File: src/rtl/booth_seq_mult.sv
// Iterative radix-2 Booth multiplier: one recoding step per clock, W1 = WIDTH+1 steps per product.
// Operands and product pass through valid/ready handshakes; the product is held under backpressure.
module booth_seq_mult #(
    parameter int WIDTH = 4
) (
    input  logic                 clk_i,
    input  logic                 rst_i,
    input  logic                 in_valid_i,
    output logic                 in_ready_o,
    input  logic [WIDTH-1:0]     a_i,
    input  logic [WIDTH-1:0]     b_i,
    input  logic                 op_signed_i,
    output logic                 out_valid_o,
    input  logic                 out_ready_i,
    output logic [2*WIDTH-1:0]   product_o,
    output logic                 busy_o
);
    localparam int W1 = WIDTH + 1;
    localparam int AW = W1 + 1;       // guard bit keeps -M representable for M = -2^WIDTH
    localparam int CW = $clog2(W1);

    typedef enum logic [1:0] {
        S_IDLE,
        S_RUN,
        S_DONE
    } state_t;

    state_t               state_q, state_d;
    logic [CW-1:0]        cnt_q, cnt_d;
    logic [AW-1:0]        m_q, m_d;
    logic [AW-1:0]        acc_q, acc_d;
    logic [W1-1:0]        q_q, q_d;
    logic                 e_q, e_d;
    logic [2*WIDTH-1:0]   prod_q, prod_d;
    logic [AW-1:0]        sum;
    logic                 ext_a;
    logic                 ext_b;

    always_ff @(posedge clk_i or posedge rst_i) begin
        if (rst_i) begin
            state_q <= S_IDLE;
            cnt_q   <= '0;
            m_q     <= '0;
            acc_q   <= '0;
            q_q     <= '0;
            e_q     <= 1'b0;
            prod_q  <= '0;
        end else begin
            state_q <= state_d;
            cnt_q   <= cnt_d;
            m_q     <= m_d;
            acc_q   <= acc_d;
            q_q     <= q_d;
            e_q     <= e_d;
            prod_q  <= prod_d;
        end
    end

    always_comb begin
        state_d = state_q;
        cnt_d   = cnt_q;
        m_d     = m_q;
        acc_d   = acc_q;
        q_d     = q_q;
        e_d     = e_q;
        prod_d  = prod_q;
        sum     = acc_q;
        ext_a   = op_signed_i & a_i[WIDTH-1];
        ext_b   = op_signed_i & b_i[WIDTH-1];

        case (state_q)
            S_IDLE: begin
                if (in_valid_i) begin
                    m_d     = {{2{ext_a}}, a_i};
                    acc_d   = '0;
                    q_d     = {ext_b, b_i};
                    e_d     = 1'b0;
                    cnt_d   = '0;
                    state_d = S_RUN;
                end
            end
            S_RUN: begin
                case ({q_q[0], e_q})
                    2'b10:   sum = acc_q - m_q;
                    2'b01:   sum = acc_q + m_q;
                    default: sum = acc_q;
                endcase
                acc_d = {sum[AW-1], sum[AW-1:1]};
                q_d   = {sum[0], q_q[W1-1:1]};
                e_d   = q_q[0];
                cnt_d = cnt_q + 1'b1;
                if (cnt_q == CW'(W1 - 1)) begin
                    // Full 2*W1-bit product is {acc[W1-1:0], q}; keep its low 2*WIDTH bits.
                    prod_d  = {acc_d[WIDTH-2:0], q_d};
                    state_d = S_DONE;
                end
            end
            S_DONE: begin
                if (out_ready_i) begin
                    state_d = S_IDLE;
                end
            end
            default: state_d = S_IDLE;
        endcase
    end

    assign in_ready_o  = (state_q == S_IDLE);
    assign out_valid_o = (state_q == S_DONE);
    assign busy_o      = (state_q == S_RUN) || (state_q == S_DONE);
    assign product_o   = prod_q;

endmodule
File: config.mk
export PLATFORM = ihp-sg13g2
export DESIGN_NAME = booth_seq_mult
export DESIGN_NICKNAME = d
export VERILOG_FILES = /design/src/rtl/booth_seq_mult.sv
export SDC_FILE = /design/constraint.sdc
export NUM_CORES = 1
export LEC_CHECK = 0
export ABC_AREA = 1
export ABC_CLOCK_PERIOD_IN_PS = 1400
export BUFFER_PORTS_ARGS = -buffer_cell sg13g2_buf_4
export CAP_MARGIN = 10
export CORE_MARGIN = 22
export CORE_UTILIZATION = 46
export CTS_CLUSTER_SIZE = 6
export DETAILED_ROUTE_END_ITERATION = 8
export HOLD_SLACK_MARGIN = 0.03
export PLACE_DENSITY = 0.68
export SYNTH_ARGS = -nofsm -noshare
export SYNTH_HDL_FRONTEND = slang
export SYNTH_SLANG_ARGS = --single-unit
File: constraint.sdc
create_clock -name clk_i -period 1.4 [get_ports clk_i]
set_input_delay 0.28 -clock clk_i [delete_from_list [all_inputs] [get_ports clk_i]]
set_output_delay 0.28 -clock clk_i [all_outputs]
set_load 0.005 [all_outputs]
==> impl_metrics.py <==
metrics = {
    "status": {
        "status": "finished clean",
    },
    "synth": {
        "synth.top_cell.area_share_pct": 52.34,
        "synth_compound_area_share_pct": 13.30,
        "synth_xor_area_share_pct": 5.348,
        "syn-num-nets": 191,
        "muxShareOfSynthArea_pct": 1.337,
        "syn_area_mm2": 0.002714,
        "synth_ff_type": "dfrbpq_1",
        "synth_area_leaders": "dfrbpq_1, nand2_1, o21ai_1, xnor2_1, nor2_1",
        "synth_top_area_cell": "dfrbpq_1",
        "synthSimpleGateAreaFrac_pct": 22.26,
        "synthCells": 178,
        "yosys_warnings": 1,
        "yosysMostFrequentCell": "nand2_1",
        "syn_area_per_cell_um2": 15.25,
        "synth_seq_cells": 29,
        "ys_seq_area_share_pct": 52.34,
        "synth_comb_area_leader": "simple AND/OR/NAND/NOR gates",
        "synth_commonest_cells": "nand2_1, dfrbpq_1, o21ai_1, inv_1, nor2_1",
        "synth_cell_types": 21,
    },
    "placement": {
        "placed_cells": 210,
        "place_ws_ps": 115.7,
        "dp_hpwl_um": 3850,
        "post_dp_cell_area_mm2": 0.003115,
        "gp_congestion": 0.5181,
        "port_buffers": 23,
    },
    "worst_setup_path": {
        "r2r_end": "acc_q[2]",
        "cp-endpoint": "acc_q[2]",
        "ff2ff_path_depth": 10,
        "required_ps": 1490,
        "crit_path_end_kind": "register",
        "worstReg2RegStart": "e_q",
        "worstSetupPathType": "reg2reg",
        "crit_start": "e_q",
        "cp-start-kind": "register",
        "cp.arrival_ps": 1360,
        "crit_fanout": 5,
        "timing.reg2reg.setup_slack_ps": 130,
    },
    "routing": {
        "dr.pass1.iters": 4,
        "viasPerCell": 5.906,
        "drc": 0,
        "drt-total-wl_um": 4841,
        "wl_per_cell_um": 21.61,
        "drt_iter0_markers": 41,
        "ant_nets": 0,
        "vias": 1323,
    },
    "timing": {
        "slew_headroom_pct": 90.49,
        "drv_slew": 0,
        "post-route-period-util_pct": 90.96,
        "min_period_ps": 1274,
        "setup_viol_count_final": 0,
        "fin_ws_ps": 126.5,
        "drv_fanout": 0,
        "hold_viol": 0,
        "tightest_slew_ps": 238.3,
        "fmax_mhz": 785.2,
        "clock_skew_ps": 3.878,
    },
    "floorplanning": {
        "die_area_mm2": 0.01460,
        "core_area_mm2": 0.005770,
        "num_rows": 20,
        "initial_core_util_pct": 47.04,
        "tap_cells": 0,
        "die_x_um": 120.8,
        "ioPinCount": 24,
        "die_y_um": 120.8,
    },
    "cells_and_area": {
        "n_fill_cell": 323,
        "fin_nets": 236,
        "antennaDiodeCount": 0,
        "synthToLayoutAreaGrowth_pct": 21.19,
        "drive_gt1_share_pct": 20.98,
        "final_cells": 224,
        "final_area_mm2": 0.003290,
        "multiInputGateArea_mm2": 0.001158,
        "seq_area_mm2": 0.001422,
    },
    "grt": {
        "antenna_found_initial": 0,
        "grt_max_degree": 9,
        "grt-ovfl-total": 0,
        "first_global_vias": 1219,
        "track_usage_pct": 4.990,
        "grt_pass1_wl_um": 7675,
    },
    "clock_tree": {
        "clock_latency_ps": 220,
        "clock-sinks": 29,
        "cts_buffers": 9,
        "clkSlewWorstSetupHoldPaths_ps": 40,
        "cts-root-buf": "buf_4",
        "cts_tree": "built",
        "clockBufferDepth": 2,
        "htreeDepth": 3,
    },
    "run": {
        "cap_violations": 0,
    },
    "min_path": {
        "min_path_type": "in2reg",
    },
}
cell type report:
class,instances,area share [%]
Sequential cell,29,43.24
Timing Repair Buffer,37,13.35
Clock inverter,3,0.4964
Multi-Input combinational cell,125,35.19
Clock buffer,9,3.971
Inverter,21,3.751
placed cells by master, fill, tap and decap left out, drive strengths merged:
cell    count
dfrbpq     29
xor2        1
o21ai      25
a21oi      10
buf        46
nand3       6
nor3        1
nand3b      2
nand2b      6
inv        24
xnor2       9
nor2b       2
nand4       1
mux2        2
nor2       16
nand2      40
a22oi       4
per-layer routing:
layer	up-vias	routed length, um	global-route usage [%]
Metal3	34	2018	7.230
Metal2	600	2686	13.57
Metal5	-	0	0
Metal1	689	-	-
Metal4	0	136	0
worst min-delay path by stage:
stage                 start      endpoint  slack [ps]  cells past startpoint
2_1_floorplan  product_o[7]  product_o[7]         280                      2
3_3_place_gp   product_o[5]  product_o[5]         280                      2
3_5_place_dp   product_o[5]  product_o[5]         280                      2
4_1_cts         out_ready_i    state_q[1]         210                      2
5_1_grt         out_ready_i    state_q[1]         200                      2
6_report        out_ready_i    state_q[1]         210                      2
stage by stage:
stage / util [%] / setup TNS (ps) / hold slack, ps
6_report: 57.01 / 0 / 213.5
5_1_grt: 57.01 / -9.982 / 199.5
4_1_cts: 56.54 / 0 / 206.4
3_5_place_dp: 53.99 / 0 / 284.0
3_3_place_gp: 53.99 / 0 / 282.1
2_1_floorplan: - / 0 / 275.8
cells by family (layout without fill, tap and decap cells):
| family | Yosys count | in the layout |
|---|---|---|
| AOI/OAI and AO/OA | 39 | 39 |
| DFF | 29 | 29 |
| muxes | 2 | 2 |
| xor gates and xnor gates | 10 | 10 |
| and+or+nand+nor | 74 | 74 |
| buffers and inverters | 24 | 70 |
timing repair:
action | CTS | global route
hold buffers | 0 | 0
setup buffers | 0 | 2
setup endpoints to repair | 0 | 4
resized for setup | 0 | 3
flip-flops by register name, indices dropped and copies added (netlist names):
| signal | count |
|---|---|
| product_o | 8 |
| acc_q | 5 |
| m_q | 5 |
| q_q | 5 |
| cnt_q | 3 |
| state_q | 2 |
| e_q | 1 |
critical path, cell delays in order (launching register included):
cell and delay (ps):
dfrbpq_1 230, nand2_2 120, nand2_1 60, nand2_1 90, nand3_1 80, a21oi_2 80, o21ai_1 150, xnor2_1 100
nand2b_1 50, nand2_1 80, o21ai_1 90
Power is not shown: default switching activity piles up to over one toggle a cycle in this logic, so the estimate is an artifact.
